The PDK used here is ASAP7 with modified .lib files: the timing, capacitance and power values were changed, while the .lef, .gds and wire RC files are unchanged. All results below are for the modified .lib, and differ from what the original PDK gives.

$ cat src/rtl/bcd_pkg.sv
// Shared types and helpers for the BCD counter sequencer.
package bcd_pkg;

  typedef enum logic [1:0] {
    ST_IDLE  = 2'b00,
    ST_RUN   = 2'b01,
    ST_PAUSE = 2'b10,
    ST_DONE  = 2'b11
  } state_e;

  localparam logic [3:0] BCD_MAX = 4'd9;

  // A nibble is a legal BCD digit when it is 0..9.
  function automatic logic nib_valid(input logic [3:0] n);
    return (n <= BCD_MAX);
  endfunction

endpackage

$ cat src/rtl/bcd_digit.sv
// Single 0..9 BCD digit with clear, load and count-enable (that priority).
module bcd_digit
  import bcd_pkg::*;
(
  input  logic       clk,
  input  logic       reset,
  input  logic       en,
  input  logic       clr,
  input  logic       ld,
  input  logic [3:0] d,
  output logic [3:0] q,
  output logic       is9
);

  logic [3:0] q_q, q_d;

  // Next digit value; an out-of-range load nibble is written as 0.
  always_comb begin
    q_d = q_q;
    if (clr)
      q_d = 4'd0;
    else if (ld)
      q_d = nib_valid(d) ? d : 4'd0;
    else if (en)
      q_d = (q_q == BCD_MAX) ? 4'd0 : q_q + 4'd1;
  end

  // Digit register, async active-low reset.
  always_ff @(posedge clk or negedge reset) begin
    if (!reset) q_q <= 4'd0;
    else        q_q <= q_d;
  end

  assign q   = q_q;
  assign is9 = (q_q == BCD_MAX);

endmodule

$ cat src/rtl/bcd_counter_ctrl.sv
// Sequencer for a chain of BCD digits: FSM, limit compare, priority decode,
// carry chaining and registered done/overflow pulses.
module bcd_counter_ctrl
  import bcd_pkg::*;
#(
  parameter int DIGITS      = 4,
  parameter bit AUTO_RELOAD = 1'b0
) (
  input  logic                clk,
  input  logic                reset,
  input  logic                start,
  input  logic                stop,
  input  logic                clear,
  input  logic                load,
  input  logic [4*DIGITS-1:0] load_value,
  input  logic [4*DIGITS-1:0] limit,
  input  logic                tick,
  output logic [4*DIGITS-1:0] count,
  output logic [1:0]          state,
  output logic                running,
  output logic                done,
  output logic                overflow
);

  state_e state_q, state_d;
  logic   done_q, done_d;
  logic   ovf_q, ovf_d;
  logic   running_q;

  logic                    dig_clr, dig_ld, incr;
  logic                    limit_ok, at_limit;
  logic [DIGITS-1:0]       is9;
  logic [DIGITS-1:0]       carry;
  logic [DIGITS-1:0][3:0]  q;

  assign count = q;

  // A limit holding any non-BCD nibble can never match, so the count free-runs.
  always_comb begin
    limit_ok = 1'b1;
    for (int i = 0; i < DIGITS; i++)
      if (!nib_valid(limit[4*i +: 4])) limit_ok = 1'b0;
  end

  assign at_limit = limit_ok && (count == limit);

  // Priority decode clear > load > stop > start > tick, plus FSM next state.
  always_comb begin
    state_d = state_q;
    dig_clr = 1'b0;
    dig_ld  = 1'b0;
    incr    = 1'b0;
    done_d  = 1'b0;
    ovf_d   = 1'b0;
    if (clear) begin
      dig_clr = 1'b1;
      state_d = ST_IDLE;
    end else if (load && state_q != ST_RUN) begin
      dig_ld = 1'b1;
      if (state_q == ST_DONE) state_d = ST_IDLE;
    end else if (stop) begin
      if (state_q == ST_RUN) state_d = ST_PAUSE;
    end else if (start && state_q != ST_RUN) begin
      // Restarting from DONE begins a fresh count.
      if (state_q == ST_DONE) dig_clr = 1'b1;
      state_d = ST_RUN;
    end else if (tick && state_q == ST_RUN) begin
      if (at_limit) begin
        done_d = 1'b1;
        if (AUTO_RELOAD) dig_clr = 1'b1;
        else             state_d = ST_DONE;
      end else begin
        incr  = 1'b1;
        ovf_d = &is9;
      end
    end
  end

  // Carry chain: digit i steps only when all lower digits are 9.
  for (genvar i = 0; i < DIGITS; i++) begin : g_dig
    if (i == 0) begin : g_c0
      assign carry[i] = incr;
    end else begin : g_ci
      assign carry[i] = carry[i-1] & is9[i-1];
    end

    bcd_digit u_dig (
      .clk   (clk),
      .reset (reset),
      .en    (carry[i]),
      .clr   (dig_clr),
      .ld    (dig_ld),
      .d     (load_value[4*i +: 4]),
      .q     (q[i]),
      .is9   (is9[i])
    );
  end

  // State and pulse registers, async active-low reset.
  always_ff @(posedge clk or negedge reset) begin
    if (!reset) begin
      state_q   <= ST_IDLE;
      done_q    <= 1'b0;
      ovf_q     <= 1'b0;
      running_q <= 1'b0;
    end else begin
      state_q   <= state_d;
      done_q    <= done_d;
      ovf_q     <= ovf_d;
      running_q <= (state_d == ST_RUN);
    end
  end

  assign state    = state_q;
  assign running  = running_q;
  assign done     = done_q;
  assign overflow = ovf_q;

endmodule

$ cat config.mk
export PLATFORM = asap7
export DESIGN_NAME = bcd_counter_ctrl
export DESIGN_NICKNAME = d
export VERILOG_FILES = /design/src/rtl/bcd_pkg.sv /design/src/rtl/bcd_digit.sv /design/src/rtl/bcd_counter_ctrl.sv
export SDC_FILE = /design/constraint.sdc
export NUM_CORES = 1
export LEC_CHECK = 0
export BUFFER_PORTS_ARGS = -buffer_cell BUFx4_ASAP7_75t_R
export CAP_MARGIN = 20
export CORE_ASPECT_RATIO = 2
export CORE_UTILIZATION = 40
export CORNER = TC
export CTS_BUF_LIST = BUFx4_ASAP7_75t_R BUFx8_ASAP7_75t_R
export CTS_CLUSTER_DIAMETER = 20
export DETAILED_ROUTE_END_ITERATION = 10
export GPL_ROUTABILITY_DRIVEN = 0
export SLEW_MARGIN = 15
export SYNTH_ARGS = -nofsm -noshare
export SYNTH_HDL_FRONTEND = slang
export SYNTH_HIERARCHICAL = 1
export SYNTH_MINIMUM_KEEP_SIZE = 0
export SYNTH_SLANG_ARGS = --single-unit
export TC_NLDM_LIB_FILES = /design/modified/asap7sc7p5t_AO_RVT_TT_nldm_211120.lib /design/modified/asap7sc7p5t_INVBUF_RVT_TT_nldm_220122.lib /design/modified/asap7sc7p5t_OA_RVT_TT_nldm_211120.lib /design/modified/asap7sc7p5t_SIMPLE_RVT_TT_nldm_211120.lib /design/modified/asap7sc7p5t_SEQ_RVT_TT_nldm_220123.lib
$ cat constraint.sdc
# times in ps, capacitances in fF
create_clock -name clk -period 565 [get_ports clk]
set_input_delay 56.5 -clock clk [delete_from_list [all_inputs] [get_ports clk]]
set_output_delay 56.5 -clock clk [all_outputs]
set_load 1 [all_outputs]
$ cat asap7_excerpts/config.mk
# Some lines of asap7/config.mk
# A value set with ?= is a default, which the design's own settings replace.
export DONT_USE_CELLS          = *x1p*_ASAP7* *xp*_ASAP7*
export DONT_USE_CELLS          += SDF* ICG*
export IO_PLACER_H             ?= M4
export IO_PLACER_V             ?= M5
export MIN_ROUTING_LAYER       ?= M2
export MIN_CLK_ROUTING_LAYER   ?= M4
export MAX_ROUTING_LAYER       ?= M7
$ cat asap7_excerpts/tech.lef
# Some lines of asap7/lef/asap7_tech_1x_201209.lef
LAYER M2
  TYPE ROUTING ;
  DIRECTION HORIZONTAL ;
  WIDTH 0.018 ;
  PITCH 0.045 0.036 ;
END M2
LAYER M3
  TYPE ROUTING ;
  DIRECTION VERTICAL ;
  PITCH 0.036 ;
  WIDTH 0.018 ;
END M3
LAYER M4
  TYPE ROUTING ;
  DIRECTION HORIZONTAL ;
  PITCH 0.048 ;
  WIDTH 0.024 ;
END M4
LAYER M5
  TYPE ROUTING ;
  DIRECTION VERTICAL ;
  PITCH 0.048 ;
  WIDTH 0.024 ;
END M5
LAYER M6
  TYPE ROUTING ;
  DIRECTION HORIZONTAL ;
  PITCH 0.064 ;
  WIDTH 0.032 ;
END M6
LAYER M7
  TYPE ROUTING ;
  DIRECTION VERTICAL ;
  PITCH 0.064 ;
  WIDTH 0.032 ;
  TYPE ROUTING ;
  DIRECTION VERTICAL ;
END M7
# Some lines of asap7/lef/asap7sc7p5t_28_R_1x_220121a.lef
SITE asap7sc7p5t
  CLASS CORE ;
  SIZE 0.054 BY 0.270 ;
END asap7sc7p5t
$ cat asap7_excerpts/setRC.tcl
# Some lines of asap7/setRC.tcl
# kohm/um and fF/um, for estimates until the routed wires are extracted.
set_layer_rc -layer M2 -resistance 4.62311E-02 -capacitance 1.84542E-01
set_layer_rc -layer M3 -resistance 3.63251E-02 -capacitance 1.53955E-01
set_layer_rc -layer M4 -resistance 2.03083E-02 -capacitance 1.89434E-01
set_layer_rc -layer M5 -resistance 1.93005E-02 -capacitance 1.71593E-01
set_layer_rc -layer M6 -resistance 1.18619E-02 -capacitance 1.76146E-01
set_layer_rc -layer M7 -resistance 1.25311E-02 -capacitance 1.47030E-01
set_wire_rc -signal -resistance 3.23151E-02 -capacitance 1.73323E-01
set_wire_rc -clock -resistance 5.13971E-02 -capacitance 1.44549E-01
$ cat asap7_excerpts/modified/cells.lib
/* modified .lib: these are not the original PDK's values */
/* An excerpt, not the whole library; the values are the modified ones that the flow read. Cells:
   for some kinds of gate, the type with the most total area after synthesis (run 1). Some cells of
   the worst setup path after layout (run 1) are included. Delay tables are given for some arcs of
   that path, cut to the rows and columns near its slews and loads. Of an arc's conditions, only
   those that set its delay on the path are kept. Further tables are examples, with their first few
   index points only. All files have the units and conditions of the first. Everything else is left
   out. */
/* /design/modified/asap7sc7p5t_AO_RVT_TT_nldm_211120.lib (modified) */
library (asap7sc7p5t_AO_RVT_TT_nldm_211120) {
  delay_model : table_lookup;
  capacitive_load_unit (1,ff);
  leakage_power_unit : "1pW";
  time_unit : "1ps";
  voltage_unit : "1V";
  input_threshold_pct_fall : 50;
  input_threshold_pct_rise : 50;
  nom_voltage : 0.7;
  output_threshold_pct_fall : 50;
  output_threshold_pct_rise : 50;
  slew_lower_threshold_pct_fall : 10;
  slew_lower_threshold_pct_rise : 10;
  slew_upper_threshold_pct_fall : 90;
  slew_upper_threshold_pct_rise : 90;
  lu_table_template (delay_template_7x7_x1) {
    variable_1 : input_net_transition;
    variable_2 : total_output_net_capacitance;
  }
  cell (AO21x1_ASAP7_75t_R) {
    area : 0.08748;
    leakage_power () {
      value : 129.826;
    }
    pin (Y) {
      direction : output;
      function : "(A1 * A2) + (B)";
      max_capacitance : 46.08;
      timing () {
        related_pin : "A1";
        timing_sense : positive_unate;
        timing_type : combinational;
        cell_rise (delay_template_7x7_x1) {
          index_1 ("5, 10");
          index_2 ("0.72, 1.44, 2.88");
          values ( \
            "17.1651, 20.5341, 26.6561", \
            "18.3056, 21.6731, 27.7894" \
          );
        }
      }
    }
    pin (A1) {
      direction : input;
      capacitance : 0.489302;
    }
    pin (A2) {
      direction : input;
      capacitance : 0.501618;
    }
    pin (B) {
      direction : input;
      capacitance : 0.502249;
    }
  }
}
/* /design/modified/asap7sc7p5t_INVBUF_RVT_TT_nldm_220122.lib (modified) */
library (asap7sc7p5t_INVBUF_RVT_TT_nldm_211120) {
  lu_table_template (delay_template_7x7_x1) {
    variable_1 : input_net_transition;
    variable_2 : total_output_net_capacitance;
  }
  cell (BUFx6f_ASAP7_75t_R) {
    area : 0.1458;
    leakage_power () {
      value : 409.272;
    }
    pin (Y) {
      direction : output;
      function : "A";
      max_capacitance : 184.32;
      timing () {
        related_pin : "A";
        timing_sense : positive_unate;
        timing_type : combinational;
        cell_rise (delay_template_7x7_x1) {
          index_1 ("5, 10, 20");
          index_2 ("2.88, 5.76, 11.52");
          values ( \
            "18.508, 21.5591, 26.9173", \
            "20.6891, 23.7339, 29.0997", \
            "24.8541, 27.8866, 33.2301" \
          );
        }
      }
    }
    pin (A) {
      direction : input;
      capacitance : 1.27504;
    }
  }
  cell (INVx1_ASAP7_75t_R) {
    area : 0.04374;
    leakage_power () {
      value : 49.1124;
    }
    pin (Y) {
      direction : output;
      function : "!A";
      max_capacitance : 46.08;
      timing () {
        related_pin : "A";
        timing_sense : negative_unate;
        timing_type : combinational;
        cell_rise (delay_template_7x7_x1) {
          index_1 ("5, 10, 20, 40, 80, 160");
          index_2 ("1.44, 2.88");
          values ( \
            "10.5301, 16.6658", \
            "12.429, 18.5248", \
            "16.3374, 22.6461", \
            "22.1475, 30.2126", \
            "30.0919, 41.4525", \
            "40.986, 56.7753" \
          );
        }
      }
    }
    pin (A) {
      direction : input;
      capacitance : 0.545537;
    }
  }
}
/* /design/modified/asap7sc7p5t_OA_RVT_TT_nldm_211120.lib (modified) */
library (asap7sc7p5t_OA_RVT_TT_nldm_211120) {
  lu_table_template (delay_template_7x7_x1) {
    variable_1 : input_net_transition;
    variable_2 : total_output_net_capacitance;
  }
  power_lut_template (power_template_7x7_x1) {
    variable_1 : input_transition_time;
    variable_2 : total_output_net_capacitance;
  }
  cell (OA21x2_ASAP7_75t_R) {
    area : 0.10206;
    leakage_power () {
      value : 209.83;
    }
    pin (Y) {
      direction : output;
      function : "(A1 * B) + (A2 * B)";
      max_capacitance : 92.16;
      timing () {
        related_pin : "A2";
        timing_sense : positive_unate;
        timing_type : combinational;
        cell_rise (delay_template_7x7_x1) {
          index_1 ("20, 40");
          index_2 ("1.44, 2.88");
          values ( \
            "41.8861, 48.0775", \
            "50.8647, 57.1409" \
          );
        }
      }
      internal_power () {
        related_pin : "B";
        when : "(!A1 * A2)";
        rise_power (power_template_7x7_x1) {
          index_1 ("5, 10, 20");
          index_2 ("1.44, 2.88");
          values ( \
            "0.156185, 0.163733", \
            "0.152855, 0.160175", \
            "0.149093, 0.152481" \
          );
        }
      }
    }
    pin (A1) {
      direction : input;
      capacitance : 0.515856;
    }
    pin (A2) {
      direction : input;
      capacitance : 0.543949;
    }
    pin (B) {
      direction : input;
      capacitance : 0.532568;
    }
  }
}
/* /design/modified/asap7sc7p5t_SIMPLE_RVT_TT_nldm_211120.lib (modified) */
library (asap7sc7p5t_SIMPLE_RVT_TT_nldm_211120) {
  lu_table_template (delay_template_7x7_x1) {
    variable_1 : input_net_transition;
    variable_2 : total_output_net_capacitance;
  }
  power_lut_template (power_template_7x7_x1) {
    variable_1 : input_transition_time;
    variable_2 : total_output_net_capacitance;
  }
  cell (AND2x2_ASAP7_75t_R) {
    area : 0.08748;
    pin (Y) {
      direction : output;
      function : "(A * B)";
      max_capacitance : 92.16;
      timing () {
        related_pin : "A";
        timing_sense : positive_unate;
        timing_type : combinational;
        cell_fall (delay_template_7x7_x1) {
          index_1 ("20, 40");
          index_2 ("2.88, 5.76");
          values ( \
            "29.6728, 35.1608", \
            "36.6722, 42.2142" \
          );
        }
      }
    }
    pin (A) {
      direction : input;
      capacitance : 0.546158;
    }
    pin (B) {
      direction : input;
      capacitance : 0.594744;
    }
  }
  cell (AND3x1_ASAP7_75t_R) {
    area : 0.08748;
    leakage_power () {
      value : 135.018;
    }
    pin (Y) {
      direction : output;
      function : "(A * B * C)";
      max_capacitance : 46.08;
      timing () {
        related_pin : "C";
        timing_sense : positive_unate;
        timing_type : combinational;
        cell_rise (delay_template_7x7_x1) {
          index_1 ("5, 10, 20, 40");
          index_2 ("0.72, 1.44");
          values ( \
            "24.2337, 28.1323", \
            "25.2558, 29.1478", \
            "27.0772, 30.959", \
            "30.0952, 34.0723" \
          );
        }
      }
    }
    pin (A) {
      direction : input;
      capacitance : 0.666423;
    }
    pin (B) {
      direction : input;
      capacitance : 0.624907;
    }
    pin (C) {
      direction : input;
      capacitance : 0.624088;
    }
  }
  cell (NAND2x1_ASAP7_75t_R) {
    area : 0.08748;
    leakage_power () {
      value : 114.044;
    }
    pin (Y) {
      direction : output;
      function : "(!A) + (!B)";
      max_capacitance : 46.08;
      timing () {
        related_pin : "A";
        timing_sense : negative_unate;
        timing_type : combinational;
        cell_rise (delay_template_7x7_x1) {
          index_1 ("5, 10, 20");
          index_2 ("0.72, 1.44");
          values ( \
            "12.4525, 16.0096", \
            "14.511, 18.1848", \
            "18.9008, 22.5054" \
          );
        }
      }
    }
    pin (A) {
      direction : input;
      capacitance : 1.01989;
    }
    pin (B) {
      direction : input;
      capacitance : 1.02004;
    }
  }
  cell (NOR2x1_ASAP7_75t_R) {
    area : 0.08748;
    leakage_power () {
      value : 94.3722;
    }
    pin (Y) {
      direction : output;
      function : "(!A * !B)";
      max_capacitance : 46.08;
      timing () {
        related_pin : "A";
        timing_sense : negative_unate;
        timing_type : combinational;
        cell_rise (delay_template_7x7_x1) {
          index_1 ("5, 10");
          index_2 ("0.72, 1.44, 2.88");
          values ( \
            "16.1433, 21.0234, 30.6372", \
            "18.7586, 23.6773, 33.3411" \
          );
        }
      }
    }
    pin (A) {
      direction : input;
      capacitance : 0.921251;
    }
    pin (B) {
      direction : input;
      capacitance : 0.935806;
    }
  }
  cell (OR4x1_ASAP7_75t_R) {
    area : 0.10206;
    leakage_power () {
      value : 103.927;
    }
    pin (Y) {
      direction : output;
      function : "(A) + (B) + (C) + (D)";
      max_capacitance : 46.08;
      timing () {
        related_pin : "A";
        timing_sense : positive_unate;
        timing_type : combinational;
        cell_fall (delay_template_7x7_x1) {
          index_1 ("10, 20, 40");
          index_2 ("0.72, 1.44, 2.88");
          values ( \
            "34.1716, 38.4448, 45.3859", \
            "36.6183, 40.901, 47.8146", \
            "42.6376, 46.8898, 53.7494" \
          );
        }
      }
    }
    pin (A) {
      direction : input;
      capacitance : 0.655793;
    }
    pin (B) {
      direction : input;
      capacitance : 0.60704;
    }
    pin (C) {
      direction : input;
      capacitance : 0.602555;
    }
    pin (D) {
      direction : input;
      capacitance : 0.623955;
    }
  }
  cell (TIEHIx1_ASAP7_75t_R) {
    area : 0.04374;
    leakage_power () {
      value : 1.12235;
    }
    pin (H) {
      direction : output;
      function : "1";
    }
  }
  cell (XOR2x2_ASAP7_75t_R) {
    area : 0.16038;
    leakage_power () {
      value : 399.623;
    }
    pin (Y) {
      direction : output;
      function : "(A * !B) + (!A * B)";
      max_capacitance : 92.16;
      timing () {
        related_pin : "B";
        timing_sense : negative_unate;
        timing_type : combinational;
        when : "A";
        cell_fall (delay_template_7x7_x1) {
          index_1 ("20, 40, 80, 160");
          index_2 ("1.44, 2.88");
          values ( \
            "38.2776, 42.1057", \
            "42.5384, 46.3666", \
            "48.3597, 52.2253", \
            "55.8092, 59.68" \
          );
        }
      }
      internal_power () {
        related_pin : "B";
        when : "!A";
        rise_power (power_template_7x7_x1) {
          index_1 ("5, 10, 20");
          index_2 ("1.44, 2.88, 5.76");
          values ( \
            "0.261438, 0.269614, 0.280066", \
            "0.257738, 0.266365, 0.276962", \
            "0.254058, 0.26174, 0.267894" \
          );
        }
      }
    }
    pin (A) {
      direction : input;
      capacitance : 1.07738;
    }
    pin (B) {
      direction : input;
      capacitance : 1.13728;
    }
  }
}
/* /design/modified/asap7sc7p5t_SEQ_RVT_TT_nldm_220123.lib (modified) */
library (asap7sc7p5t_SEQ_RVT_TT_nldm_220123) {
  lu_table_template (delay_template_7x7) {
    variable_1 : input_net_transition;
    variable_2 : total_output_net_capacitance;
  }
  power_lut_template (passive_power_template_7x1) {
    variable_1 : input_transition_time;
  }
  cell (DFFASRHQNx1_ASAP7_75t_R) {
    area : 0.37908;
    leakage_power () {
      value : 458.802;
    }
    pin (QN) {
      direction : output;
      function : "IQN";
      max_capacitance : 46.08;
      timing () {
        related_pin : "CLK";
        timing_sense : non_unate;
        timing_type : rising_edge;
        cell_fall (delay_template_7x7) {
          index_1 ("20, 40");
          index_2 ("2.88, 5.76, 11.52");
          values ( \
            "104.844, 124.32, 155.671", \
            "113.062, 132.544, 163.917" \
          );
        }
      }
    }
    pin (CLK) {
      direction : input;
      capacitance : 0.472157;
      internal_power () {
        when : "(!D * !RESETN * !SETN * !QN)";
        rise_power (passive_power_template_7x1) {
          index_1 ("5, 10, 20");
          values ( \
            "0.339108, 0.335417, 0.32922" \
          );
        }
      }
    }
    pin (D) {
      direction : input;
      capacitance : 0.572913;
    }
    pin (RESETN) {
      direction : input;
      capacitance : 0.754586;
    }
    pin (SETN) {
      direction : input;
      capacitance : 1.10104;
    }
    ff (IQN,IQNN) {
      clear : "!SETN";
      clocked_on : "CLK";
      next_state : "!D";
      preset : "!RESETN";
    }
  }
}
The following results are with the modified .lib, not the original.
The excerpt's cells in the synthesized netlist (run 1)

Cells by type:

| cell type        | count | area of all instances (sq um) |
|---|---|---|
| DFFASRHQNx1      | 21    | 7.961 |
| XOR2x2           | 14    | 2.245 |
| OA21x2           | 21    | 2.143 |
| AO21x1           | 23    | 2.012 |
| AND3x1           | 14    | 1.225 |
| OR4x1            | 12    | 1.225 |
| INVx1            | 27    | 1.181 |
| NAND2x1          | 9     | 0.787 |
| AND2x2           | 7     | 0.612 |
| BUFx6f           | 3     | 0.437 |
| NOR2x1           | 4     | 0.350 |
| TIEHIx1          | 5     | 0.219 |
| other types (19) | 70    | 7.275 |
| total            | 230   | 27.673 |

Cell delays on the worst setup path of the routed design (run 1)

Loads are pin plus wire capacitance. Wire resistance can move a delay away from a plain table lookup.

Path kind: register to register
Launch clock arrival: 67.8 ps

Arcs:

| cell type   | timing arc | edges      | wire delay to the input (ps) | input slew (ps) | fanout | load (fF) | arc delay (ps) |
|---|---|---|---|---|---|---|---|
| DFFASRHQNx1 | CLK->QN    | rise->fall | 0.0                          | 29.7            | 6      | 4.56      | 119.8 |
| INVx1       | A->Y       | fall->rise | 0.8                          | 74.9            | 3      | 2.74      | 38.8 |
| XOR2x2      | B->Y       | rise->fall | 0.1                          | 45.6            | 1      | 0.78      | 41.6 |
| OR4x1       | A->Y       | fall->fall | 0.1                          | 12.7            | 1      | 0.71      | 34.7 |
| OR4x1       | D->Y       | fall->fall | 0.1                          | 14.4            | 2      | 2.12      | 47.8 |
| OR2x2       | B->Y       | fall->fall | 0.3                          | 25.7            | 6      | 4.43      | 37.2 |
| AND2x2      | A->Y       | fall->fall | 0.3                          | 23.3            | 4      | 3.17      | 31.2 |
| INVx1       | A->Y       | fall->rise | 0.4                          | 17.0            | 4      | 2.58      | 20.0 |
| OA21x2      | A2->Y      | rise->rise | 0.2                          | 28.8            | 1      | 0.70      | 42.6 |
| OR3x1       | B->Y       | rise->rise | 0.1                          | 18.9            | 1      | 0.86      | 19.8 |
| AND3x1      | C->Y       | rise->rise | 0.1                          | 14.7            | 1      | 0.72      | 26.1 |

Data arrival time: 529.9 ps
Required time: 613.0 ps
Setup slack: 83.1 ps

The following results are with the modified .lib, not the original.
==> results of run 1 <==
## sequential cells by signal, indices dropped and copies added, names as in the netlist
register	cells
state	2
running	1
overflow	1
g_dig.u_dig/q	16
done	1
## cell usage in the layout (no fill, tap or decap), types with 4 or more instances in the layout
cell / netlist / layout
OA21x2: 21 / 21
XOR2x2: 14 / 14
TIEHIx1: 5 / 21
OR3x1: 11 / 11
AND2x2: 7 / 7
BUFx4: 0 / 62
XNOR2x2: 4 / 4
AO21x1: 23 / 23
INVx2: 7 / 7
NAND2x1: 9 / 9
INVx3: 9 / 9
AOI21x1: 4 / 4
AND4x1: 9 / 9
OR4x1: 12 / 12
AO221x1: 5 / 5
OAI21x1: 4 / 4
NOR2x1: 4 / 4
INVx1: 27 / 28
DFFASRHQNx1: 21 / 21
AND3x1: 14 / 14
## power by group through the flow
stage / clock network (mW) / registers, mW / logic [mW]
4_1_cts: 0.0224 / 0.0367 / 0.0333
3_5_place_dp: 0 / 0.0379 / 0.0331
2_1_floorplan: 0 / 0.0376 / 0.0210
6_report: 0.0223 / 0.0367 / 0.0331
5_1_grt: 0.0236 / 0.0368 / 0.0348
3_3_place_gp: 0 / 0.0379 / 0.0332
## worst max-delay path by stage
| stage | from | end | slack, ps | depth (start not counted) |
|---|---|---|---|---|
| final | g_dig[3].u_dig/q[2]$_DFFE_PN0P_ | g_dig[0].u_dig/q[1]$_DFFE_PN0P_ | 83 | 10 |
| after floorplan | g_dig[0].u_dig/q[2]$_DFFE_PN0P_ | g_dig[2].u_dig/q[2]$_DFFE_PN0P_ | 94 | 11 |
| after CTS | g_dig[3].u_dig/q[2]$_DFFE_PN0P_ | g_dig[0].u_dig/q[1]$_DFFE_PN0P_ | 80 | 10 |
| after global placement | g_dig[3].u_dig/q[2]$_DFFE_PN0P_ | g_dig[2].u_dig/q[2]$_DFFE_PN0P_ | 87 | 10 |
| after global routing | g_dig[3].u_dig/q[2]$_DFFE_PN0P_ | g_dig[0].u_dig/q[1]$_DFFE_PN0P_ | 64 | 10 |
| after detailed placement | g_dig[3].u_dig/q[2]$_DFFE_PN0P_ | g_dig[2].u_dig/q[2]$_DFFE_PN0P_ | 82 | 10 |
## metal layers
| layer | part of all wire | vias up | wire length [um] |
|---|---|---|---|
| M6 | 0 | 0 | 0 |
| M4 | 0.064 | 35 | 42 |
| M1 | - | 931 | - |
| M7 | 0 | - | 0 |
| M5 | 0.051 | 0 | 34 |
| M3 | 0.57 | 110 | 378 |
| M2 | 0.31 | 1275 | 205 |
## logic make-up (layout without fill, tap and decap cells)
kind of cell,after synthesis,in the layout,share of synthesized area
AOI/OAI and AO/OA,64,64,0.246
xor gates and xnor gates,18,18,0.104
buffers and inverters,49,111,0.106
DFF,21,21,0.288
other,5,21,0.00790
and+or+nand+nor,73,73,0.248
## layout make-up
cell class | count | area [sq um]
Tie cell | 21 | 0.919
Fill cell | 398 | 30.7
Clock inverter | 1 | 0.0437
Clock buffer | 3 | 0.306
Tap cell | 86 | 2.51
Multi-Input combinational cell | 155 | 16.6
Timing Repair Buffer | 62 | 6.27
Inverter | 45 | 2.42
Sequential cell | 21 | 7.96
## repair_timing
item                                   4_1_cts  5_1_grt
setup buffers                                0        0
hold buffers                                 1        0
endpoints found under the hold margin       21        0
==> flow_summary.json, run 1 <==
{
  "end_kind": "flip-flop",
  "track_usage": 0.0783,
  "arrival_ps": 530,
  "clkPwrFrac": 0.242,
  "drive_gt1_frac": 0.451,
  "ant_nets": 0,
  "route.detailed.drc": 0,
  "drt_first_pass_iters": 3,
  "ys_seq_elements": 21,
  "critPathKind": "reg2reg",
  "worst_slew_pin_slew_ps": 164,
  "clockBufferDepth": 2,
  "placed_area_sq_um": 36.6,
  "portBuffers": 59,
  "yosysSeqAreaShare": 0.288,
  "post-synth-top-area-fraction": 0.288,
  "yosys-top-cells-area": "DFFASRHQNx1 (29%), XOR2x2 (8.1%), OA21x2 (7.7%)",
  "synth_flop_cell": "DFFASRHQNx1",
  "synthToLayoutAreaGrowth_pct": 33.7,
  "critical_path_buf_inv_count": 2,
  "clock_sinks": 21,
  "numCtsBuffers": 3,
  "core_sq_um": 67.7,
  "fin_total_pwr_mw": 0.0920,
  "place_hpwl_um": 548,
  "final-hold-violation-count": 3,
  "busiest_layer": "M3",
  "status": "complete, but fails checks",
  "setup_viol_count_final": 0,
  "r2r-start": "g_dig[3].u_dig/q[2]$_DFFE_PN0P_",
  "synth_area_leader_cell": "DFFASRHQNx1",
  "skew_ps": 4.38,
  "path_clk_slew_ps": 32,
  "grt_pass1_wl_um": 1070,
  "critPathMaxFanout": 6,
  "slew_violations": 0,
  "grt_max_degree": 23,
  "slowest_delay_ps": 120,
  "io_pins": 60,
  "cts-root-buf": "BUFx4",
  "avgViaCountPerCell": 5.97,
  "final.setup.worst_slack_ps": 83.1,
  "cts_tree": "done",
  "ys_top_cells_by_count": "INVx1 (27), AO21x1 (23), DFFASRHQNx1 (21), OA21x2 (21)",
  "netlist_area_sq_um": 27.7,
  "fin_cells": 394,
  "cpLargestDelayFamily": "simple AND/OR/NAND/NOR gates",
  "period_needed_ps": 482,
  "dp.cells": 389,
  "clk_latency_ps": 70,
  "reg2reg_slack_ps": 83,
  "p_seq_frac": 0.399,
  "die_y_um": 13.8,
  "htree_levels": 1,
  "cts_resized": 0,
  "startpoint_type": "flip-flop",
  "grt_overflow": 0,
  "finalCritPeriodShare": 0.853,
  "clock.fmax_ghz": 2.08,
  "place_ws_ps": 82.1,
  "cellInternalPower_mw": 0.0602,
  "ir_drop_uv": 1750,
  "die_width_um": 7.88,
  "required_ps": 613,
  "synth.distinct_cells": 31,
  "post-route-util": 0.546,
  "yosys.cell_count.top_type": "INVx1",
  "p_comb_frac": 0.359,
  "drtIter0Drc": 58,
  "rows": 43,
  "grtUsagem3": 0.181,
  "fin_area_sq_um": 37.0,
  "layout.nets": 348,
  "swShare": 0.346,
  "slew_headroom": 0.488,
  "dr_total_vias": 2351,
  "m4_usage": 0.0206,
  "netSwitchingPower_mw": 0.0318,
  "whs_ps": -0.998,
  "rsz0062_at_grt": "false",
  "cp_slowest_cell": "DFFASRHQNx1",
  "use_m2": 0.138,
  "min_path_type": "in2async",
  "maxCapViolCount": 0,
  "power.leakage_nw": 37.7,
  "avgSynthCellArea_sq_um": 0.120,
  "routedWlPerCell_um": 1.68,
  "synth_async_sr_flop_share": 1.00,
  "timing.rr.end": "g_dig[0].u_dig/q[1]$_DFFE_PN0P_",
  "fin_setup_tns_ps": 0,
  "p_per_area_nw_per_um2": 2490,
  "wirelength_um": 661,
  "start_util": 0.409,
  "die-area_sq_um": 108,
  "antenna_cells": 0,
  "reg2regPathDepth": 10,
  "grt_pass1_vias": 2359,
  "yosys_warnings": 36,
  "crit_chain": "INVx1, XOR2x2, OR4x1, OR4x1, OR2x2, AND2x2, INVx1, OA21x2, OR3x1, AND3x1",
  "violations": "negative hold slack",
  "synthCells": 230
}
(Power assumes the default switching activity.)
==> run 2, diff against run 1 <==
- ABC_AREA: unset -> 1
- HOLD_SLACK_MARGIN: unset -> 5.0
- SLEW_MARGIN: 15 -> 40
The following results are with the modified .lib, not the original.
==> flow_summary.json, run 2 <==
{
  "clk_latency_ps": 70,
  "synthToLayoutAreaGrowth_pct": 27.5,
  "numCtsBuffers": 3,
  "maxCapViolCount": 0,
  "highest_layer": "M5",
  "fin_setup_tns_ps": 0,
  "final_cell_mix": "INVx1 (70), BUFx4 (62), AOI21x1 (51)",
  "period_needed_ps": 445,
  "final-hold-violation-count": 0,
  "ant_nets": 0,
  "antenna_cells": 0,
  "yosysSeqAreaShare": 0.220,
  "layout.nets": 445,
  "worstSetupEndpoint": "g_dig[3].u_dig/q[3]$_DFFE_PN0P_",
  "route.detailed.drc": 0,
  "die-area_sq_um": 135,
  "wl_m2_um": 233,
  "arrival_ps": 497,
  "routedWlPerCell_um": 1.49,
  "synth_async_sr_flop_share": 1.00,
  "skew_ps": 4.06,
  "power.leakage_nw": 45.4,
  "ys_seq_elements": 21,
  "dr_total_vias": 2642,
  "required_ps": 618,
  "slew_headroom": 0.585,
  "io_pins": 60,
  "cts_tree": "done",
  "ir_drop_uv": 815,
  "synthCells": 326,
  "avgViaCountPerCell": 5.25,
  "path_clk_slew_ps": 34,
  "critPathMaxFanout": 6,
  "reg2reg_slack_ps": 120,
  "avgSynthCellArea_sq_um": 0.111,
  "start_util": 0.411,
  "worst_slew_pin_slew_ps": 133,
  "ys_top_cells_by_count": "INVx1 (70), AOI21x1 (51), NAND2x1 (32)",
  "post-route-util": 0.524,
  "portBuffers": 59,
  "grt_overflow": 0,
  "min_path_type": "in2reg",
  "wirelength_um": 748,
  "die_width_um": 8.72,
  "die_y_um": 15.4,
  "grt_max_degree": 22,
  "synth_flop_cell": "DFFASRHQNx1",
  "reg2regPathDepth": 15,
  "netlist_area_sq_um": 36.1,
  "critical_path.startpoint": "state[0]$_DFF_PN0_",
  "wl_m4_um": 32,
  "cts_resized": 0,
  "clock_sinks": 21,
  "status": "finished, final reports clean",
  "finalCritPeriodShare": 0.787,
  "yosys.cell_count.top_type": "INVx1",
  "grt_pass1_vias": 2715,
  "p_per_area_nw_per_um2": 2510,
  "yosys-top-cells-area": "DFFASRHQNx1 (22%), AOI21x1 (16%), INVx1 (8.5%)",
  "synth.distinct_cells": 26,
  "place_hpwl_um": 656,
  "cts-root-buf": "BUFx4",
  "drtIter0Drc": 26,
  "final_common_cell": "INVx1",
  "setup_viol_count_final": 0,
  "startpoint_type": "flip-flop",
  "grt_pass1_wl_um": 1250,
  "synth_area_leader_cell": "DFFASRHQNx1",
  "largest_reg_flops": 16,
  "end_kind": "flip-flop",
  "post-synth-top-area-fraction": 0.220,
  "critPathKind": "reg2reg",
  "wl_m3_um": 446,
  "rsz0062_at_grt": "false",
  "clock.fmax_ghz": 2.25,
  "drive_gt1_frac": 0.422,
  "fin_total_pwr_mw": 0.116,
  "track_usage": 0.0721,
  "slew_violations": 0,
  "htree_levels": 1,
  "core_sq_um": 87.9,
  "clockBufferDepth": 2,
  "drt_first_pass_iters": 3,
  "rows": 49,
  "yosys_warnings": 36,
  "timing.rr.end": "g_dig[3].u_dig/q[3]$_DFFE_PN0P_",
  "r2r-start": "state[0]$_DFF_PN0_"
}
## run 2: final cells by class
cell class,count,area [sq um]
Clock inverter,1,0.0729
Multi-Input combinational cell,187,21.6
Timing Repair Buffer,63,6.58
Fill cell,579,41.8
Tap cell,98,2.86
Inverter,109,5.73
Sequential cell,21,7.96
Tie cell,21,0.919
Clock buffer,3,0.306
## run 2: cell families after synthesis
family          after synthesis  synth area share
flops                        21             0.220
other cells                   5           0.00606
buf+inv                     113             0.175
compound gates               79             0.279
simple gates                 96             0.266
xor+xnor                     12            0.0533
## run 2: metrics by stage
stage	worst slack (ps)	instance area, sq um	instances	hold WS [ps]
floorplan	147	36.8	342	25.8
finish	120	46.0	503	20.6
CTS	120	46.0	503	19.8
detailed placement	126	45.5	497	65.7
global placement	127	45.1	495	65.1
global route	105	46.0	503	22.5
## run 2: power breakdown
| group | switching [mW] | leakage, nW | internal, mW |
|---|---|---|---|
| sequential | 0.00312 | 4.85 | 0.0358 |
| combinational | 0.0265 | 40.2 | 0.0262 |
| clock | 0.0161 | 0.432 | 0.00780 |
## run 2: how the worst min path moves through the flow
stage	start	endpoint	slack, ps	cells past startpoint
2_1_floorplan	reset	done$_DFF_PN0_	26	0
3_3_place_gp	reset	g_dig[2].u_dig/q[1]$_DFFE_PN0P_	65	1
3_5_place_dp	reset	g_dig[2].u_dig/q[1]$_DFFE_PN0P_	66	1
4_1_cts	stop	running$_DFF_PN0_	20	4
5_1_grt	stop	running$_DFF_PN0_	23	4
6_report	stop	running$_DFF_PN0_	21	4
## run 2: timing repair
action,CTS,global route
endpoints found under the hold margin,21,0
hold buffers,2,0
setup buffers,0,0
## run 2: critical path: stages (launching register included)
cell and delay [ps]:
DFFASRHQNx1 117, INVx5 22, AND2x4 25, NOR2x2 19
NOR2x2 25, AND3x2 38, INVx2 9, AOI21x1 19
AND3x4 34, AND2x4 20, INVx1 13, AOI21x1 21
INVx2 19, AOI211x1 19, AOI21x1 16, INVx2 9
## run 2: routing by layer
metal | up-vias | GRT usage
M7 | - | 0
M5 | 0 | 0.0298
M1 | 1124 | -
M6 | 0 | 0
M2 | 1390 | 0.126
M3 | 93 | 0.175
M4 | 35 | 0.0125
